**config.mk**
```make
export PLATFORM = ihp-sg13g2
export DESIGN_NAME = inst_fetch_unit
export DESIGN_NICKNAME = d
export VERILOG_FILES = /design/src/rtl/inst_fetch_unit.sv
export SDC_FILE = /design/constraint.sdc
export NUM_CORES = 1
export LEC_CHECK = 0
export ABC_AREA = 1
export ABC_CLOCK_PERIOD_IN_PS = 1550
export BUFFER_PORTS_ARGS = -buffer_cell sg13g2_buf_4
export CAP_MARGIN = 30
export CORE_MARGIN = 20
export CORE_UTILIZATION = 25
export CTS_BUF_LIST = sg13g2_buf_2 sg13g2_buf_4 sg13g2_buf_8
export DETAILED_ROUTE_END_ITERATION = 7
export PLACE_DENSITY_LB_ADDON = 0.15
export SLEW_MARGIN = 5
export SYNTH_ARGS = -nofsm -noshare
export SYNTH_HDL_FRONTEND = slang
export SYNTH_SLANG_ARGS = --single-unit
```
**constraint.sdc**
```tcl
create_clock -name clk -period 1.55 [get_ports clk]
set_input_delay 0 -clock clk [delete_from_list [all_inputs] [get_ports clk]]
set_output_delay 0 -clock clk [all_outputs]
set_load 0.005 [all_outputs]
```
**src/rtl/inst_fetch_unit.sv**
```systemverilog
// -----------------------------------------------------------------------------
// inst_fetch_unit
//
// Initiator side of the instruction-memory read interface. Holds the PC, drives
// the combinational instruction memory address from it, and registers the
// returned word into a one-entry fetch buffer toward decode (valid/ready
// handshake). Supports branch/jump redirect, decode backpressure, and halting
// when an all-zero word (the memory's default contents) is fetched.
//
// Ports
//   clk            in   1       clock, rising edge
//   rst_n          in   1       asynchronous reset, active low
//   fetch_en       in   1       1 = fetching permitted, 0 = pause
//   imem_addr      out  ADDR_W  instruction memory byte address (= PC)
//   imem_rdata     in   DATA_W  word at imem_addr, same cycle
//   redirect_valid in   1       load redirect_pc into the PC this cycle
//   redirect_pc    in   ADDR_W  redirect target, low two bits ignored
//   inst_valid     out  1       fetch buffer holds an instruction
//   inst           out  DATA_W  buffered instruction word
//   inst_pc        out  ADDR_W  address the buffered word came from
//   inst_ready     in   1       decode accepts inst this cycle
//   halted         out  1       1 while in HALT
// -----------------------------------------------------------------------------
module inst_fetch_unit #(
    parameter int                 ADDR_W   = 8,
    parameter int                 DATA_W   = 32,
    parameter logic [ADDR_W-1:0]  RESET_PC = '0
) (
    input  logic              clk,
    input  logic              rst_n,
    input  logic              fetch_en,
    output logic [ADDR_W-1:0] imem_addr,
    input  logic [DATA_W-1:0] imem_rdata,
    input  logic              redirect_valid,
    input  logic [ADDR_W-1:0] redirect_pc,
    output logic              inst_valid,
    output logic [DATA_W-1:0] inst,
    output logic [ADDR_W-1:0] inst_pc,
    input  logic              inst_ready,
    output logic              halted
);

    typedef enum logic [1:0] {
        IDLE = 2'd0,
        RUN  = 2'd1,
        HALT = 2'd2
    } state_t;

    // Word-align a byte address by clearing its two low bits.
    function automatic logic [ADDR_W-1:0] align_pc(input logic [ADDR_W-1:0] p);
        return p & ~ADDR_W'(3);
    endfunction

    // Sequential PC step; wraps naturally modulo 2^ADDR_W.
    function automatic logic [ADDR_W-1:0] pc_inc(input logic [ADDR_W-1:0] p);
        return p + ADDR_W'(4);
    endfunction

    state_t              state_q;
    state_t              state_nxt;
    logic [ADDR_W-1:0]   pc_p0;
    logic [ADDR_W-1:0]   pc_nxt;
    logic [DATA_W-1:0]   inst_p1;
    logic [DATA_W-1:0]   inst_nxt;
    logic [ADDR_W-1:0]   inst_pc_p1;
    logic [ADDR_W-1:0]   inst_pc_nxt;
    logic                vld_p1;
    logic                vld_nxt;
    logic                load;
    logic                zero_word;
    logic                handshake;

    assign zero_word = (imem_rdata == '0);
    assign handshake = vld_p1 & inst_ready;
    // A slot is free when the buffer is empty or is being drained this cycle.
    assign load      = (state_q == RUN) & fetch_en & ~redirect_valid
                     & (~vld_p1 | inst_ready);

    // Next-state and fetch-buffer update; redirect outranks everything.
    always_comb begin
        state_nxt   = state_q;
        pc_nxt      = pc_p0;
        inst_nxt    = inst_p1;
        inst_pc_nxt = inst_pc_p1;
        vld_nxt     = vld_p1;

        if (redirect_valid) begin
            // Buffered word is flushed even if decode is taking it this cycle.
            pc_nxt    = align_pc(redirect_pc);
            vld_nxt   = 1'b0;
            state_nxt = RUN;
        end else begin
            unique case (state_q)
                IDLE: begin
                    if (fetch_en) begin
                        state_nxt = RUN;
                    end
                    if (handshake) begin
                        vld_nxt = 1'b0;
                    end
                end
                RUN: begin
                    if (load) begin
                        if (zero_word) begin
                            // PC stays on the zero word so the halt point is visible.
                            vld_nxt   = 1'b0;
                            state_nxt = HALT;
                        end else begin
                            inst_nxt    = imem_rdata;
                            inst_pc_nxt = pc_p0;
                            vld_nxt     = 1'b1;
                            pc_nxt      = pc_inc(pc_p0);
                        end
                    end else if (handshake) begin
                        vld_nxt = 1'b0;
                    end
                end
                HALT: begin
                    if (handshake) begin
                        vld_nxt = 1'b0;
                    end
                end
                default: begin
                    state_nxt = IDLE;
                end
            endcase
        end
    end

    // Stage 0: program counter and control state
    always_ff @(posedge clk or negedge rst_n) begin
        if (!rst_n) begin
            state_q <= IDLE;
            pc_p0   <= align_pc(RESET_PC);
        end else begin
            state_q <= state_nxt;
            pc_p0   <= pc_nxt;
        end
    end

    // Stage 1: fetch buffer toward decode
    always_ff @(posedge clk or negedge rst_n) begin
        if (!rst_n) begin
            vld_p1     <= 1'b0;
            inst_p1    <= '0;
            inst_pc_p1 <= '0;
        end else begin
            vld_p1     <= vld_nxt;
            inst_p1    <= inst_nxt;
            inst_pc_p1 <= inst_pc_nxt;
        end
    end

    assign imem_addr  = pc_p0;
    assign inst_valid = vld_p1;
    assign inst       = inst_p1;
    assign inst_pc    = inst_pc_p1;
    assign halted     = (state_q == HALT);

endmodule

```
**ihp-sg13g2_excerpts/config.mk**
```make
# Excerpt of ihp-sg13g2/config.mk
# The design's config.mk overrides what is set with ?=.
export DONT_USE_CELLS += \
sg13g2_lgcp_1 \
sg13g2_sighold \
sg13g2_slgcp_1 \
sg13g2_dfrbp_2
export IO_PLACER_V ?= Metal2
export IO_PLACER_H ?= Metal3
export CORE_MARGIN ?= 17.5
export PLACE_DENSITY ?= 0.65
export MIN_ROUTING_LAYER    ?= Metal2
export MAX_ROUTING_LAYER    ?= Metal5
```
**ihp-sg13g2_excerpts/tech.lef**
```lef
# Excerpt of ihp-sg13g2/lef/sg13g2_tech.lef
LAYER Metal1
  TYPE ROUTING ;
  DIRECTION HORIZONTAL ;
  PITCH 0.42 ;
  WIDTH 0.16 ;
END Metal1
LAYER Metal2
  TYPE ROUTING ;
  DIRECTION VERTICAL ;
  PITCH 0.48 ;
  WIDTH 0.20 ;
END Metal2
LAYER Metal3
  TYPE ROUTING ;
  DIRECTION HORIZONTAL ;
  PITCH 0.42 ;
  WIDTH 0.20 ;
END Metal3
LAYER Metal4
  TYPE ROUTING ;
  DIRECTION VERTICAL ;
  PITCH 0.48 ;
  WIDTH 0.20 ;
END Metal4
LAYER Metal5
  TYPE ROUTING ;
  DIRECTION HORIZONTAL ;
  PITCH 0.42 ;
  WIDTH 0.20 ;
END Metal5
# Excerpt of ihp-sg13g2/lef/sg13g2_stdcell.lef
SITE CoreSite
  CLASS CORE ;
  SIZE 0.48 BY 3.78 ;
END CoreSite
```
**ihp-sg13g2_excerpts/setRC.tcl**
```tcl
# Excerpt of ihp-sg13g2/setRC.tcl
# kohm/um and pF/um, for estimates until the routed wires are extracted.
set_layer_rc -layer Metal2 -resistance 2.53519E-03 -capacitance 1.69121E-04
set_layer_rc -layer Metal3 -resistance 1.54329E-03 -capacitance 1.82832E-04
set_layer_rc -layer Metal4 -resistance 6.31424E-04 -capacitance 1.66454E-04
set_layer_rc -layer Metal5 -resistance 6.84051E-04 -capacitance 8.57431E-05
set_wire_rc -signal -resistance 2.07259E-03 -capacitance 1.73072E-04
set_wire_rc -clock -resistance 2.48603E-03 -capacitance 1.44812E-04
```
**ihp-sg13g2_excerpts/cells.lib**
```liberty
/* Parts of the Liberty data used for synthesis and timing (excerpt, values as in the source).
   Cells: for some kinds of gate, the type with the most instances after synthesis (run 1). It also
   covers part of the worst setup path after synthesis (run 1). Some of that path's arcs have their
   delay table, in full. Where several tables fit an arc's edges, the slowest sets its delay; tables
   that set no delay on this path are left out. The other tables are samples, cut to their first
   index points. Everything else is left out. */
/* ihp-sg13g2/lib/sg13g2_stdcell_typ_1p20V_25C.lib */
library (sg13g2_stdcell_typ_1p20V_25C) {
  delay_model : table_lookup;
  capacitive_load_unit (1,pf);
  leakage_power_unit : "1pW";
  time_unit : "1ns";
  voltage_unit : "1V";
  input_threshold_pct_fall : 50;
  input_threshold_pct_rise : 50;
  nom_temperature : 25;
  nom_voltage : 1.2;
  output_threshold_pct_fall : 50;
  output_threshold_pct_rise : 50;
  slew_lower_threshold_pct_fall : 20;
  slew_lower_threshold_pct_rise : 20;
  slew_upper_threshold_pct_fall : 80;
  slew_upper_threshold_pct_rise : 80;
  operating_conditions (sg13g2_stdcell_typ_1p20V_25C) {
    process : 1;
    temperature : 25;
    voltage : 1.2;
  }
  lu_table_template (TIMING_DELAY_7x7ds1) {
    variable_1 : input_net_transition;
    variable_2 : total_output_net_capacitance;
  }
  power_lut_template (passive_POWER_7x1ds1) {
    variable_1 : input_transition_time;
  }
  cell (sg13g2_dfrbpq_1) {
    area : 48.9888;
    cell_leakage_power : 510.516;
    pin (Q) {
      direction : "output";
      function : "IQ";
    }
    pin (CLK) {
      direction : "input";
      capacitance : 0.00276968;
      internal_power () {
        rise_power (passive_POWER_7x1ds1) {
          index_1 ("0.0186, 0.0966, 0.174");
          values ( \
            "0.0110468, 0.0106605, 0.0106869" \
          );
        }
      }
    }
    pin (D) {
      direction : "input";
      capacitance : 0.00141962;
    }
    pin (RESET_B) {
      direction : "input";
      capacitance : 0.00508666;
    }
    ff (IQ,IQN) {
      clear : "RESET_B'";
      clocked_on : "CLK";
      next_state : "D";
    }
  }
  cell (sg13g2_inv_1) {
    area : 5.4432;
    cell_leakage_power : 63.0032;
    pin (Y) {
      direction : "output";
      function : "!(A)";
    }
    pin (A) {
      direction : "input";
      capacitance : 0.00286745;
    }
  }
  cell (sg13g2_nand2_1) {
    area : 7.2576;
    cell_leakage_power : 81.2456;
    pin (Y) {
      direction : "output";
      function : "!(A*B)";
    }
    pin (A) {
      direction : "input";
      capacitance : 0.00288593;
    }
    pin (B) {
      direction : "input";
      capacitance : 0.00297812;
    }
  }
  cell (sg13g2_nand2_2) {
    area : 10.8864;
    pin (Y) {
      direction : "output";
      function : "!(A*B)";
      timing () {
        related_pin : "A";
        timing_sense : negative_unate;
        timing_type : combinational;
        cell_fall (TIMING_DELAY_7x7ds1) {
          index_1 ("0.0186, 0.0966, 0.174, 0.3294, 0.6408, 1.263, 2.5074");
          index_2 ("0.001, 0.0468, 0.078, 0.1296, 0.216, 0.36, 0.6");
          values ( \
            "0.027759, 0.128487, 0.194985, 0.3049, 0.488909, 0.795165, 1.30555", \
            "0.0486642, 0.169885, 0.237191, 0.347275, 0.531201, 0.837848, 1.34838", \
            "0.0604594, 0.205843, 0.277278, 0.388975, 0.572965, 0.879277, 1.39052", \
            "0.0763355, 0.262417, 0.345925, 0.467489, 0.655471, 0.962134, 1.4726", \
            "0.099341, 0.346731, 0.452737, 0.598365, 0.809961, 1.12933, 1.64114", \
            "0.131764, 0.467953, 0.607116, 0.796369, 1.05556, 1.42464, 1.97195", \
            "0.178595, 0.631576, 0.82412, 1.07624, 1.41814, 1.88283, 2.53313" \
          );
        }
      }
    }
    pin (A) {
      direction : "input";
      capacitance : 0.00559162;
    }
    pin (B) {
      direction : "input";
      capacitance : 0.00571313;
    }
  }
  cell (sg13g2_nor2_2) {
    area : 10.8864;
    pin (Y) {
      direction : "output";
      function : "!(A+B)";
      timing () {
        related_pin : "A";
        timing_sense : negative_unate;
        timing_type : combinational;
        cell_rise (TIMING_DELAY_7x7ds1) {
          index_1 ("0.0186, 0.0966, 0.174, 0.3294, 0.6408, 1.263, 2.5074");
          index_2 ("0.001, 0.0234, 0.039, 0.0648, 0.108, 0.18, 0.3");
          values ( \
            "0.0393946, 0.106203, 0.15156, 0.226241, 0.351065, 0.55913, 0.905332", \
            "0.0627281, 0.136898, 0.183051, 0.258155, 0.383367, 0.591488, 0.938075", \
            "0.0745904, 0.16073, 0.209575, 0.286174, 0.411712, 0.620061, 0.966714", \
            "0.0886413, 0.198483, 0.254663, 0.338018, 0.468399, 0.678387, 1.02547", \
            "0.103554, 0.253653, 0.325128, 0.424193, 0.570256, 0.792368, 1.14477", \
            "0.12346, 0.326083, 0.422011, 0.551189, 0.728166, 0.984079, 1.36435", \
            "0.151259, 0.4223, 0.551574, 0.725507, 0.961217, 1.27751, 1.72753" \
          );
        }
      }
    }
    pin (A) {
      direction : "input";
      capacitance : 0.00580332;
    }
    pin (B) {
      direction : "input";
      capacitance : 0.00560432;
    }
  }
  cell (sg13g2_o21ai_1) {
    area : 9.072;
    cell_leakage_power : 126.64;
    pin (Y) {
      direction : "output";
      function : "!((A1+A2)*B1)";
      timing () {
        related_pin : "B1";
        timing_sense : negative_unate;
        timing_type : combinational;
        when : "(!A1 * A2)";
        cell_rise (TIMING_DELAY_7x7ds1) {
          index_1 ("0.0186, 0.0966, 0.174, 0.3294, 0.6408, 1.263, 2.5074");
          index_2 ("0.001, 0.0234, 0.039, 0.0648, 0.108, 0.18, 0.3");
          values ( \
            "0.0262113, 0.103863, 0.156151, 0.242507, 0.386914, 0.627693, 1.0289", \
            "0.049992, 0.147256, 0.200681, 0.287231, 0.43188, 0.672791, 1.0747", \
            "0.0625123, 0.18345, 0.241251, 0.329751, 0.474512, 0.715363, 1.11694", \
            "0.0802571, 0.241576, 0.311932, 0.411152, 0.56194, 0.803997, 1.20556", \
            "0.103777, 0.328262, 0.421662, 0.547293, 0.722422, 0.979961, 1.38616", \
            "0.13537, 0.446501, 0.576663, 0.744918, 0.972709, 1.28196, 1.72688", \
            "0.176977, 0.604649, 0.788552, 1.02673, 1.33513, 1.7471, 2.29607" \
          );
        }
      }
    }
    pin (A1) {
      direction : "input";
      capacitance : 0.00337155;
    }
    pin (A2) {
      direction : "input";
      capacitance : 0.0033406;
    }
    pin (B1) {
      direction : "input";
      capacitance : 0.00320963;
    }
  }
}
```
======== After elaboration in Yosys (flattened, before gate mapping) ========
Cells that the tools add are included.
W data, S select, Z words.
storage, ports and cells
  input bits .............................. 45
  register bits after elaboration ......... 51
  word-level logic and storage cells ...... 44
operators by class
  reduce and logical (&&, ||, !) cells .... 9
  multiplexer cells ....................... 14
  add/subtract/negate cells ............... 1
  bitwise logic cells ..................... 8
  equal/unequal tests ..................... 7
operators by type and width
  cell                   count
  $logic_not A32 Y1      1
  $mux W8                4
  $ne A3 B3 Y1 const B   3
  $add A8 B3 Y8 const B  1
  $mux W2                4
  $reduce_and A4 Y1      2
  $pmux W2 S3            1
  $and A1 B1 Y1          4
  $mux W1                4
  $ne A2 B2 Y1 const B   2
  $reduce_bool A2 Y1     2
  $not A1 Y1             3
  $reduce_and A3 Y1      1
  $reduce_bool A3 Y1     1
  $eq A2 B1 Y1 const B   1
  $eq A2 B2 Y1 const B   1
  $logic_not A2 Y1       1
  $pmux W1 S2            1
  $reduce_or A2 Y1       1
  $or A1 B1 Y1           1

======== Depth between registers and ports, before layout ========
Gate-level depths: netlist (run 1).
  depth in word-level cells ............... 7
  gate-level depth with buffers ........... 10
  depth with buffers taken out ............ 10

======== Worst setup path before layout (run 1) ========
OpenSTA, ideal clock, no wires.
  kind .................................... register to register
  start ................................... register state_q[1]
  end ..................................... register inst_p1[0], in the netlist inst[0]
  path slack .............................. 0.611 ns
  stages on the path, launching flop included .. 10
  data arrival time ....................... 0.811 ns
  clock period less this slack ............ 0.939 ns
  required time ........................... 1.422 ns
  buffers on the path ..................... 2
  setup time .............................. 0.128 ns
  path through ............................ dfrbpq_1 nor2b_2 nand2_1 inv_1 nand2_2 nor2_2 buf_8 buf_2 nand2_1 o21ai_1
on the way
  word-level cells in the longest chain between the ends .. 5
ends and longest elaborated chain
  item                           RTL line  source
  from (decl)                    59        state_t state_q;
  from (signal assigned)         136       state_q <= state_nxt;
  $eq A2 B1 Y1 *                 76, 93
  $and A1 B1 Y1 (2 in series)    76        assign load = (state_q == RUN) & fetch_en & ~redirect_valid
  $and A1 B1 Y1                  77        & (~vld_p1 | inst_ready);
  $reduce_and A4 Y1 (no line) *  -
  to (signal assigned)           149       inst_p1 <= inst_nxt;
  to (decl)                      63        logic [DATA_W-1:0] inst_p1;
Mark *: on every way between the ends. The rest lies on a longest branch, timed or not.
A chain may end at the register's enable or synchronous reset.

======== Worst setup path after layout (run 1) ========
  start ................................... input imem_rdata[22]
  end ..................................... register inst_p1[31], in the netlist inst[31]
on the way
  word-level cells in the longest chain between the ends .. 3
ends and longest elaborated chain
  item                         RTL line  source
  from (decl)                  33        input logic [DATA_W-1:0] imem_rdata,
  $logic_not A32 Y1            73        assign zero_word = (imem_rdata == '0);
  $not A1 Y1 (no line)         -
  $reduce_and A4 Y1 (no line)  -
No other way between the ends.

======== Cells and area after synthesis (run 1), for the excerpt's cell types ========
instances and area
  cell type                      count  total area (sq um)
  nand2_1                        76     551.6
  inv_1                          50     272.2
  dfrbpq_1                       47     2302.5
  o21ai_1                        37     335.7
  nor2_2                         15     163.3
  nand2_2                        2      21.8
  types not in the excerpt (17)  61     675.0
  all cells                      288    4321.9

======== Cell delays on the worst setup path before layout (run 1) ========
OpenSTA, ideal clock, no wires.
launch
  kind .................................... register to register
  clock arrival at the launching flip-flop .. 0.0000 ns
arc by arc
  cell type  timing arc  transitions   input slew (ns)  fanout  output load (pF)  cell delay (ns)
  dfrbpq_1   CLK to Q    rise to fall  0.0000           6       0.0201            0.1921
  nor2b_2    A to Y      fall to rise  0.0693           2       0.0059            0.0597
  nand2_1    A to Y      rise to fall  0.0516           2       0.0061            0.0630
  inv_1      A to Y      fall to rise  0.0521           2       0.0088            0.0547
  nand2_2    A to Y      rise to fall  0.0494           5       0.0178            0.0760
  nor2_2     A to Y      fall to rise  0.0703           1       0.0087            0.0795
  buf_8      A to X      rise to rise  0.0580           7       0.0376            0.0894
  buf_2      A to X      rise to rise  0.0337           10      0.0293            0.1067
  nand2_1    A to Y      rise to fall  0.0703           1       0.0031            0.0553
  o21ai_1    B1 to Y     fall to rise  0.0401           1       0.0014            0.0343
end of the path
  data arrival time ....................... 0.8108 ns
  required time ........................... 1.4221 ns
  path slack .............................. 0.6114 ns

==> results of run 1 <==
power by group through the flow:
stage,clock network (mW),logic (mW),registers (mW)
6_report,0.479,0.644,2.00
3_5_place_dp,0,0.598,2.03
2_1_floorplan,0,0.210,2.00
3_3_place_gp,0,0.599,2.02
5_1_grt,0.551,0.718,2.02
4_1_cts,0.507,0.662,2.01
layout by cell type (no fill, tap or decap), types with 2 or more instances in the layout:
cell type,count
sg13g2_buf_2,4
sg13g2_buf_1,16
sg13g2_o21ai_1,37
sg13g2_a21oi_1,5
sg13g2_nor2_2,15
sg13g2_a21oi_2,4
sg13g2_nor3_1,5
sg13g2_tielo,4
sg13g2_nor2_1,18
sg13g2_dfrbpq_1,47
sg13g2_nand2b_1,2
sg13g2_dlygate4sd3_1,38
sg13g2_nand2_1,76
sg13g2_nand2_2,2
sg13g2_nand3_1,4
sg13g2_buf_4,99
sg13g2_inv_1,51
sg13g2_nor2b_1,4
through the flow:
step	cell area, um2	hold slack [ns]	utilization (%)	instances	power [mW]
finish	6340	0.0500	37.6	436	3.13
global route	6340	0.0186	37.6	436	3.29
CTS	6320	0.00947	37.5	435	3.18
detailed placement	5580	0.173	33.1	388	2.62
global placement	5580	0.168	33.1	388	2.62
floorplan	4340	0.0970	-	291	2.21
worst reg2reg max path, delay by kind of cell (launching register included):
family                 cells  stage delay, ns
AO/OA/AOI/OAI              1            0.04
buffers and inverters      3            0.33
AND/OR/NAND/NOR            5            0.47
flip-flops                 1            0.23
metal layers:
metal,track usage (%),vias to the layer above
Metal5,0,-
Metal2,10.9,903
Metal1,-,1203
Metal3,8.40,6
Metal4,0,0
worst paths after layout:
path | startpoint | to | cells after the start
worst max-delay path | imem_rdata[22] | inst[31] | 12
max in group asynchronous | rst_n | inst[1] | 4
worst min register to register | inst[11] | inst[11] | 2
worst min-delay path | redirect_pc[5] | imem_addr[5] | 4
worst max register to register | state_q[1] | inst[7] | 9
min in group asynchronous | rst_n | imem_addr[5] | 2
state kept, by name, indices dropped and copies added, names as in the netlist:
register and cells:
state_q 2, inst_valid 1, inst_pc 6, inst 32, imem_addr 6
area by class of cell:
| class | instances | area share (%) |
|---|---|---|
| Clock buffer | 9 | 2.06 |
| Clock inverter | 1 | 0.0859 |
| Inverter | 50 | 4.30 |
| Multi-Input combinational cell | 176 | 23.6 |
| Sequential cell | 47 | 36.3 |
| Tie cell | 4 | 0.458 |
| Timing Repair Buffer | 149 | 33.2 |
cell families (layout without fill, tap and decap cells):
kind of cell	count (synthesis)	in the layout
AOI/OAI and AO/OA	46	46
xor gates and xnor gates	1	1
and+or+nand+nor	129	129
buffers and inverters	64	209
other	1	4
DFF	47	47
==> results.md, run 1 <==
- Number of synthesis warnings: 1
- Leading area contributor after synthesis: sg13g2_dfrbpq_1
- Max stage delay on crit path: 0.37 ns
- Most Frequent Cell on Critical Path: sg13g2_nor2_2
- Xor/xnor share of the synthesized area: 0.336%
- Transition time at the pin with the least slew margin: 0.234 ns
- Worst-path clk slew: about 0.050 ns
- Part of the Yosys area used for sequential elements: a little over half
- Routability congestion estimate: approximately 0.5
- Maximum number of pins on one net before global-route repair: 9
- Ratio of cells with drive above 1 in the final layout: approximately 29%
- Maximum clock path buffer count: 2
- Total track usage: 4.77%
- Data arrival, critical path: 1.35 ns
- Metal3 layer wire length in the routed design: between 4000 and 5000 um
- Hold buffer count at CTS: 37
- Initial antenna violation count: 0
- Power Internal: between 2 and 3 mW
- Routed length on Metal2: roughly 5000 um
- Leakage Power: 701 nW
- Net switching component of the power: just under 0.6 mW
- Average cell area after synthesis: 15.0 um2
- Peak fanout along the critical path: 8
- Worst-case register-to-register setup slack: 0.33 ns
- Number of core rows: 34
- Width of the die: ~170 um
- Count of inserted antenna diode cells: 0
- Fraction of power consumed by combinational cells: between 20% and 30%
- Slew margin rel.: between 90 and 100%
- Clock tree from TritonCTS: done
- Sum of buffers and inverters on the critical path: 5
- Cells traversed along the worst timing path: dlygate4sd3_1 -> buf_4 -> nor2_2 -> nand2_1 -> nor2_2 -> nand2_2 -> nor2_2 -> nor2_2 -> buf_8 -> buf_4 -> buf_1 -> o21ai_1
- Relative area change from synthesis to final layout: 46.6%
- Setup repair after global routing missed its margin: false
- Detailed Route Iter0 Violations: 60
- Largest family of logic cells by synthesized area: simple AND/OR/NAND/NOR gates
- HPWL Detailed: between 7000 and 8000 um
- Overall die area: 29400 um2
- Number of slew-limit violations in the final report: 0
- Post-synthesis compound-gate area fraction: roughly a tenth
- Wirelength, routed: 9900 um
- Highest achievable clock rate: between 800 and 900 MHz
- Metal4 WL: about 38 um
- Standard cell with the maximum stage delay on the critical path: sg13g2_dlygate4sd3_1
- Final clock skew: around 0.005 ns
- Count of final hold-check violations: 0
- Vias after detailed routing: between 2000 and 2500
- Slack of the critical path: between 0.3 and 0.4 ns
- Clock tree sinks: 47
- First-pass GRT wire length: approximately 15000 um
- Buffer type at the clock tree root: sg13g2_buf_4
- Inserted Clock Buffers: 9
- Sw frac: a little under a fifth
- CP endpoint kind: register
- Count of filler cells inserted in the layout: 1087
- Area share of the largest cell type after synthesis: between 50% and 60%
- Number of global-route vias before repair: between 2000 and 2500
- Worst hold path class: input port to register
- Antenna Violating Nets Remaining: 0
- Top-level port count: 95
- Highest Signal Layer: Metal4
- Synthesis-stage register bit count: between 40 and 50
- Initial core utilization: ~26%
- Maximum capacitance violations: 0
- Tapcells inserted: 0
- Remaining global-route overflow: 0
- Worst supply voltage drop on vdd: about 8.3 mV
- Final routed wire length divided by cell count: about 23 um
- Most used standard cells in the synthesized netlist: sg13g2_nand2_1, sg13g2_inv_1, sg13g2_dfrbpq_1, sg13g2_o21ai_1, sg13g2_nor2_1
- Share of the clock period used by the worst path after layout: roughly four fifths
- Kind of cell adding the most delay to the critical path: buffers and inverters
- Area fraction in and, or, nand and nor cells after synthesis: approximately a quarter
- Number of iterations in the first detailed-routing pass: 4
- Post-synthesis instance total: around 290
- Sequential cell area in the final layout: roughly 2300 um2
- IO Port Bufs: between 80 and 90
- Outcome: completed
- Synth top area cells: sg13g2_dfrbpq_1, sg13g2_nand2_1, sg13g2_o21ai_1
- Prevailing post-synth register cell: sg13g2_dfrbpq_1
- Final critical delay including setup and external delays: ~1.2 ns
- Multi-input gate area: approximately 1500 um2
- Clock Power Share: between 10% and 20%
- Net total in the final layout: roughly 480
- Resize count post-CTS: 0
- Flop pwr share: between 60% and 70%
- Power per Cell Area: around 500 nW/um2
- Setup TNS: 0 ns
- DRC viols: 0
- Required time at the worst-slack endpoint: 1.65 ns
- Maximum level of the CTS H-tree: 3
- Die height: about 170 um
- Number of vias per cell after detailed routing: ~4.8
- Max-fanout violation count: 0
- Core area: about 17000 um2
- Worst-Skew Late Latency: 0.23 ns
- Crit start category: input port
- Distinct cells, synth: 23
- Post-CTS setup buffers: 0
- Mux contribution to synthesized area: 0%
- Count of endpoints failing setup in the final report: 0
- Most numerous cell in the Yosys netlist: sg13g2_nand2_1
- Area of the mapped netlist: ~4300 um2
- Pre-CTS WS: 0.356 ns
- Critical path start-end classification: input port to register
(Power assumes the default switching activity.)
==> run 2: changes to the inputs <==
- ABC_CLOCK_PERIOD_IN_PS: 1550 -> 1140
- clock period: 1.55 -> 1.14 ns (I/O delays scaled with it)
==> run 2 against run 1 <==
  * Sequential power is 36% higher
  * Routed wire length rose by 4.5%
  * Final area decreased by 0.34%
  * Final cell count down 0.92%
  * Global-route usage increased by 0.055 points
  * Register-to-register slack lost 0.27 ns
==> results.md, run 2 (synthesis gave the netlist of run 1 again) <==
- Outcome: completed
- Overall die area: 29400 um2 (unchanged)
- Number of vias per cell after detailed routing: 5.01 (+3.5%)
- Inserted Clock Buffers: 9 (unchanged)
- Terminus of the critical flop-to-flop path: inst[13]
- Count of inserted antenna diode cells: 0 (unchanged)
- Number of slew-limit violations in the final report: 0 (unchanged)
- Cell count of the worst reg-to-reg path: 8 (-1)
- Number of flip-flops in the largest register: 32 (unchanged)
- Required time at the worst-slack endpoint: 1.26 ns (-0.39 ns)
- Final clock skew: 0.00495 ns (+0.0000915 ns)
- Metal3 layer wire length in the routed design: 4980 um (+2.8%)
- Wirelength, routed: 10300 um (+4.5%)
- Vias after detailed routing: 2165 (+2.5%)
- Final instance area: 6310 um2 (-0.34%)
- Fraction of Metal2 tracks used by global routing: 11.5% (+0.56 points)
- Critical path start-end classification: input port to register
- Share of the clock period used by the worst path after layout: between 90% and 100%
- Initial antenna violation count: 0 (unchanged)
- Maximum level of the CTS H-tree: 3 (unchanged)
- First-pass GRT wire length: 15300 um (+0.43%)
- Data arrival, critical path: 1.21 ns (-0.14 ns)
- Ratio of cells with drive above 1 in the final layout: 31.7% (+2.8 points)
- Global-route layer with the greatest usage: Metal2
- Net total in the final layout: 478 (-0.83%)
- Routability congestion estimate: 0.511 (-0.16%)
- Count of endpoints failing setup in the final report: 0 (unchanged)
- IO Port Bufs: 88 (unchanged)
- Leakage Power: 697 nW (-0.53%)
- Total track usage: 4.83% (+0.055 points)
- Clock tree from TritonCTS: done
- Detailed Route Iter0 Violations: 81 (+35%)
- Initial core utilization: 25.7% (unchanged)
- Relative area change from synthesis to final layout: 46.1%
- Peak fanout along the critical path: 8 (unchanged)
- Slew margin rel.: 90.7% (about the same)
- Metal3 layer usage reported by global route: 8.16% (-0.24 points)
- Worst supply voltage drop on vdd: 4.94 mV (-41%)
- Crit start category: input port
- Number of global-route vias before repair: 2344 (-1.8%)
- Final routed wire length divided by cell count: 23.9 um (+5.4%)
- Maximum capacitance violations: 0 (unchanged)
- Hold Slack: 0.0178 ns (-0.0322 ns)
- Count of final hold-check violations: 0 (unchanged)
- DRC viols: 0 (unchanged)
- Routed length on Metal2: 5320 um (+6.1%)
- Clock tree sinks: 47 (unchanged)
- Worst-case register-to-register setup slack: 0.06 ns (-0.27 ns)
- Worst-Skew Late Latency: 0.23 ns (about the same)
- Placed Instance Area: 5670 um2 (+1.6%)
- Startpoint of the worst setup timing path: imem_rdata[11]
- Metal4 WL: 40 um (+5.3%)
- Width of the die: 171 um (unchanged)
- Transition time at the pin with the least slew margin: 0.233 ns (-0.000723 ns)
- CP endpoint kind: register
- CP endpoint: imem_addr[3]
- Max-fanout violation count: 0 (unchanged)
- Antenna Violating Nets Remaining: 0 (unchanged)
- Setup TNS: 0 ns (unchanged)
- Beginning of the worst register-to-register path: state_q[0]
- Number of core rows: 34 (unchanged)
- Final critical delay including setup and external delays: approximately 1.1 ns
- Count of filler cells inserted in the layout: 1113 (+2.4%)
- Power per Cell Area: 675 nW/um2 (+37%)
- Die height: 171 um (unchanged)
- Setup repair after global routing missed its margin: true
- Number of iterations in the first detailed-routing pass: 4 (unchanged)
- HPWL Detailed: 8200 um (+3.1%)
- Top-level port count: 95 (unchanged)
- Commonest cells after routing, fill and taps aside: sg13g2_buf_4, sg13g2_nand2_1, sg13g2_inv_1, sg13g2_dfrbpq_1, sg13g2_o21ai_1
- Core area: 16800 um2 (unchanged)
- Remaining global-route overflow: 0 (unchanged)
- Worst-path clk slew: 0.04 ns (about the same)
- Tapcells inserted: 0 (unchanged)
- Most common cell after layout, fill and taps aside: sg13g2_buf_4
- Maximum clock path buffer count: 2 (unchanged)
- Worst hold path class: input port to register
- Maximum number of pins on one net before global-route repair: 9 (unchanged)
- Highest achievable clock rate: just over 900 MHz
- Buffer type at the clock tree root: sg13g2_buf_4
- Global routing Metal4 resource utilization: 0% (unchanged)
-- run 2: cell type report --
| cell class | instances | area, um2 | share of cell area, % |
|---|---|---|---|
| Clock buffer | 9 | 131 | 2.07 |
| Multi-Input combinational cell | 176 | 1560 | 24.7 |
| Tie cell | 4 | 29.0 | 0.460 |
| Inverter | 50 | 272 | 4.31 |
| Timing Repair Buffer | 145 | 2020 | 31.9 |
| Sequential cell | 47 | 2300 | 36.5 |
| Clock inverter | 1 | 5.44 | 0.0862 |
-- run 2: worst min-delay path by stage --
| stage | start | endpoint | slack (ns) | cells past startpoint |
|---|---|---|---|---|
| after detailed placement | imem_rdata[2] | inst[2] | 0.17 | 3 |
| after global routing | redirect_pc[6] | imem_addr[6] | 0.006 | 5 |
| final | redirect_pc[6] | imem_addr[6] | 0.02 | 5 |
| after global placement | imem_rdata[8] | inst[8] | 0.17 | 3 |
| after floorplan | rst_n | imem_addr[2] | 0.1 | 0 |
| after CTS | redirect_pc[6] | imem_addr[6] | 0.004 | 5 |
-- run 2: power by group --
group	switching [mW]	internal [mW]
clock network	0.361	0.293
registers	0.117	2.60
logic	0.341	0.550
total	0.819	3.44
-- run 2: metrics by stage --
| stage | worst slack [ns] | total power [mW] | util (%) | instances |
|---|---|---|---|---|
| 2_1_floorplan | 0.201 | 3.01 | - | 291 |
| 3_3_place_gp | 0.0820 | 3.58 | 33.7 | 397 |
| 3_5_place_dp | 0.0340 | 3.59 | 33.7 | 397 |
| 4_1_cts | 0.00913 | 4.34 | 38.0 | 443 |
| 5_1_grt | -0.0213 | 4.49 | 37.5 | 432 |
| 6_report | 0.0443 | 4.26 | 37.5 | 432 |
-- run 2: worst max-delay path, stage by stage --
cell and delay [ns]:
sg13g2_dlygate4sd3_1 0.36, sg13g2_buf_4 0.08, sg13g2_nor2_2 0.06, sg13g2_nand2_2 0.06, sg13g2_nor2_2 0.07, sg13g2_nand2_2 0.07, sg13g2_nor2_2 0.07, sg13g2_nor2_2 0.08
sg13g2_buf_8 0.10, sg13g2_nor2_2 0.14, sg13g2_nand2_1 0.08, sg13g2_nand2_1 0.03
-- run 2: timing repair --
action	CTS	global route
setup buffers	0	2
hold endpoints to repair	37	0
hold buffers	36	0
resized for setup	0	33
setup endpoints to repair	0	26
-- run 2: per-layer routing --
layer	vias up	part of all wire [%]
Metal1	1197	-
Metal2	954	51
Metal3	14	48
Metal4	0	0.39
Metal5	-	0
==> run 3: changes to the inputs <==
- CELL_PAD_IN_SITES_DETAIL_PLACEMENT: default -> 0
- CELL_PAD_IN_SITES_GLOBAL_PLACEMENT: default -> 1
==> run 3 against run 2 <==
  * Non-clock buffer count down 3
  * Clock-buffer cell count unchanged
  * Global-route usage down 0.16 points
  * Utilization down 0.075 points
  * Register-to-register slack better by 0.03 ns
  * Worst hold slack worse by 0.014 ns
  * Final area down 0.20%
  * Setup slack worse by 0.0018 ns
  * Combinational power about the same
  * Largest power group unchanged
  * Highest routed layer unchanged
==> results.md, run 3 (synthesis gave the netlist of run 1 again) <==
- Outcome: completed
- Detailed Route Iter0 Violations: 44 (-46%)
- Maximum capacitance violations: 0 (unchanged)
- Pre-CTS WS: 0.0650 ns (+0.0310 ns)
- Global routing Metal4 resource utilization: 0% (unchanged)
- Highest achievable clock rate: 911 MHz (-0.17%)
- Worst-path clk slew: 0.05 ns (about the same)
- Worst-case register-to-register setup slack: 0.09 ns (+0.03 ns)
- Maximum level of the CTS H-tree: 3 (unchanged)
- CP endpoint kind: register
- Most common cell after layout, fill and taps aside: sg13g2_buf_4
- Peak fanout along the critical path: 8 (unchanged)
- Worst supply voltage drop on vdd: 7.03 mV (+42%)
- Inserted Clock Buffers: 9 (unchanged)
- Max stage delay on crit path: 0.36 ns (about the same)
- Kind of cell adding the most delay to the critical path: buffers and inverters
- Clock tree from TritonCTS: done
- Ratio of cells with drive above 1 in the final layout: 33.6% (+1.9 points)
- Cells on Worst Hold Path: 4 (-1)
- Crit start category: input port
- Remaining global-route overflow: 0 (unchanged)
- Cell count of the worst reg-to-reg path: 10 (+2)
- Number of vias per cell after detailed routing: 4.86 (-3.0%)
- Initial antenna violation count: 0 (unchanged)
- Number of slew-limit violations in the final report: 0 (unchanged)
- Maximum number of pins on one net before global-route repair: 9 (unchanged)
- Max-fanout violation count: 0 (unchanged)
- Count of inserted antenna diode cells: 0 (unchanged)
- Required time at the worst-slack endpoint: 1.25 ns (about the same)
- Maximum clock path buffer count: 2 (unchanged)
- Beginning of the worst register-to-register path: inst_valid
- Initial core utilization: 25.7% (unchanged)
- Fraction of Metal2 tracks used by global routing: 10.5% (-1.0 points)
- First-pass GRT wire length: 14900 um (-3.0%)
- Final routed wire length divided by cell count: 23.5 um (-1.8%)
- Number of iterations in the first detailed-routing pass: 4 (unchanged)
- Worst-Skew Late Latency: 0.23 ns (about the same)
- Share of the clock period used by the worst path after layout: 96.3% (+0.16 points)
- Power per Cell Area: 677 nW/um2 (+0.27%)
- Data arrival, critical path: 1.21 ns (about the same)
- HPWL Detailed: 8220 um (+0.28%)
- Overall die area: 29400 um2 (unchanged)
- Metal3 layer usage reported by global route: 8.38% (+0.22 points)
- Number of flip-flops in the largest register: 32 (unchanged)
- Leakage Power: 696 nW (-0.12%)
- Sequential cell area in the final layout: 2300 um2 (about the same)
- Number of global-route vias before repair: 2302 (-1.8%)
- Cells traversed along the worst timing path: dlygate4sd3_1 -> buf_4 -> nor2_2 -> nand2_2 -> nor2_2 -> nand2_2 -> nor2_2 -> nor2_2 -> buf_8 -> buf_4 -> buf_8 -> nor2_1 -> a21oi_2
- Clock tree sinks: 47 (unchanged)
- Critical path start-end classification: input port to register
- Multi-input gate area: 1570 um2 (+0.93%)
- Slack of the critical path: 0.0425 ns (-0.00183 ns)
- Buffer type at the clock tree root: sg13g2_buf_4
- Commonest cells after routing, fill and taps aside: sg13g2_buf_4, sg13g2_nand2_1, sg13g2_inv_1, sg13g2_dfrbpq_1, sg13g2_o21ai_1
- Global-route layer with the greatest usage: Metal2
- Core area: 16800 um2 (unchanged)
- Routability congestion estimate: 0.499 (-2.3%)
- Vias after detailed routing: 2085 (-3.7%)
- Slew margin rel.: 92.8% (+2.1 points)
- Hold path start: redirect_valid
- DRC viols: 0 (unchanged)
- Standard cell with the maximum stage delay on the critical path: sg13g2_dlygate4sd3_1
- Relative area change from synthesis to final layout: 45.8%
- Net total in the final layout: 475 (-0.63%)
- Hold Crit Endpoint: inst_valid
- Count of endpoints failing setup in the final report: 0 (unchanged)
- Number of core rows: 34 (unchanged)
- IO Port Bufs: 88 (unchanged)
- Transition time at the pin with the least slew margin: 0.180 ns (-0.0524 ns)
- Count of final hold-check violations: 0 (unchanged)
- Placed Instance Area: 5680 um2 (+0.19%)
- Hold Slack: 0.00362 ns (-0.0142 ns)
- Wirelength, routed: 10100 um (-2.5%)
- Sum of buffers and inverters on the critical path: 5 (+2)
- Antenna Violating Nets Remaining: 0 (unchanged)
- Final clock skew: 0.00500 ns (+0.0000462 ns)
- Tapcells inserted: 0 (unchanged)
- Top-level port count: 95 (unchanged)
- Terminus of the critical flop-to-flop path: inst[10]
- Die height: 171 um (unchanged)
- Worst hold path class: input port to register
- Most Frequent Cell on Critical Path: sg13g2_nor2_2
- Count of filler cells inserted in the layout: 1119 (+0.54%)
- Final instance area: 6300 um2 (-0.20%)
- Width of the die: 171 um (unchanged)
- Final critical delay including setup and external delays: 1.10 ns (+0.00183 ns)
- CP Depth: 13 (+1)
- Total track usage: 4.67% (-0.16 points)
run 3: changes by cell type in the layout (fill, tap and decap cells not counted), sizes merged:
cell | before | now
dlygate4sd3 | 30 | 32
buf | 118 | 116
dlygate4sd2 | 6 | 3
run 3: worst reg2reg max path: stages (launching register included):
cell and delay, ns:
sg13g2_dfrbpq_2 0.20, sg13g2_nand2b_1 0.06, sg13g2_nand2_2 0.06, sg13g2_inv_1 0.05
sg13g2_nand2_2 0.06, sg13g2_nor2_2 0.11, sg13g2_buf_8 0.11, sg13g2_buf_4 0.09
sg13g2_buf_8 0.08, sg13g2_nor2_1 0.03, sg13g2_a21oi_1 0.06
run 3: worst max-delay path by stage:
stage / to / slack, ns / start
2_1_floorplan: inst[0] / 0.20 / state_q[1]
3_3_place_gp: inst[27] / 0.1 / inst_valid
6_report: inst_pc[5] / 0.04 / imem_rdata[23]
4_1_cts: imem_addr[4] / 0.004 / imem_rdata[23]
5_1_grt: inst[10] / -0.002 / state_q[1]
3_5_place_dp: inst[2] / 0.06 / inst_valid
run 3: cell type report:
type                       instances  share of cell area, %
tie                                4                  0.461
timing repair buffer             142                   31.5
multi-input combinational        176                   25.0
clock inverter                     1                 0.0864
sequential                        47                   36.6
inverter                          50                   4.32
clock buffer                       9                   2.07
run 3: repair_timing:
| action | in CTS | in global routing |
|---|---|---|
| endpoints found under the hold margin | 39 | 0 |
| setup endpoints to repair | 0 | 40 |
| hold buffers | 35 | 0 |
| setup buffers | 0 | 3 |
| gates resized for setup | 0 | 30 |
run 3: where the power goes:
part / switching, mW / internal [mW] / total, mW
logic: 0.337 / 0.551 / 0.888
clock network: 0.369 / 0.294 / 0.663
registers: 0.114 / 2.60 / 2.71
total: 0.820 / 3.44 / 4.26
run 3: layer usage:
metal | up-vias | routed length, um
Metal5 | - | 0
Metal4 | 0 | 21
Metal3 | 8 | 4990
Metal2 | 882 | 5080
Metal1 | 1195 | -
run 3: through the flow:
step	utilization, %	power (mW)	cells	setup TNS [ns]
after floorplan	-	3.01	291	0
after global placement	33.7	3.59	396	0
after detailed placement	33.7	3.59	396	0
after CTS	37.9	4.35	441	0
after global routing	37.4	4.48	429	-0.00310
final	37.4	4.26	429	0
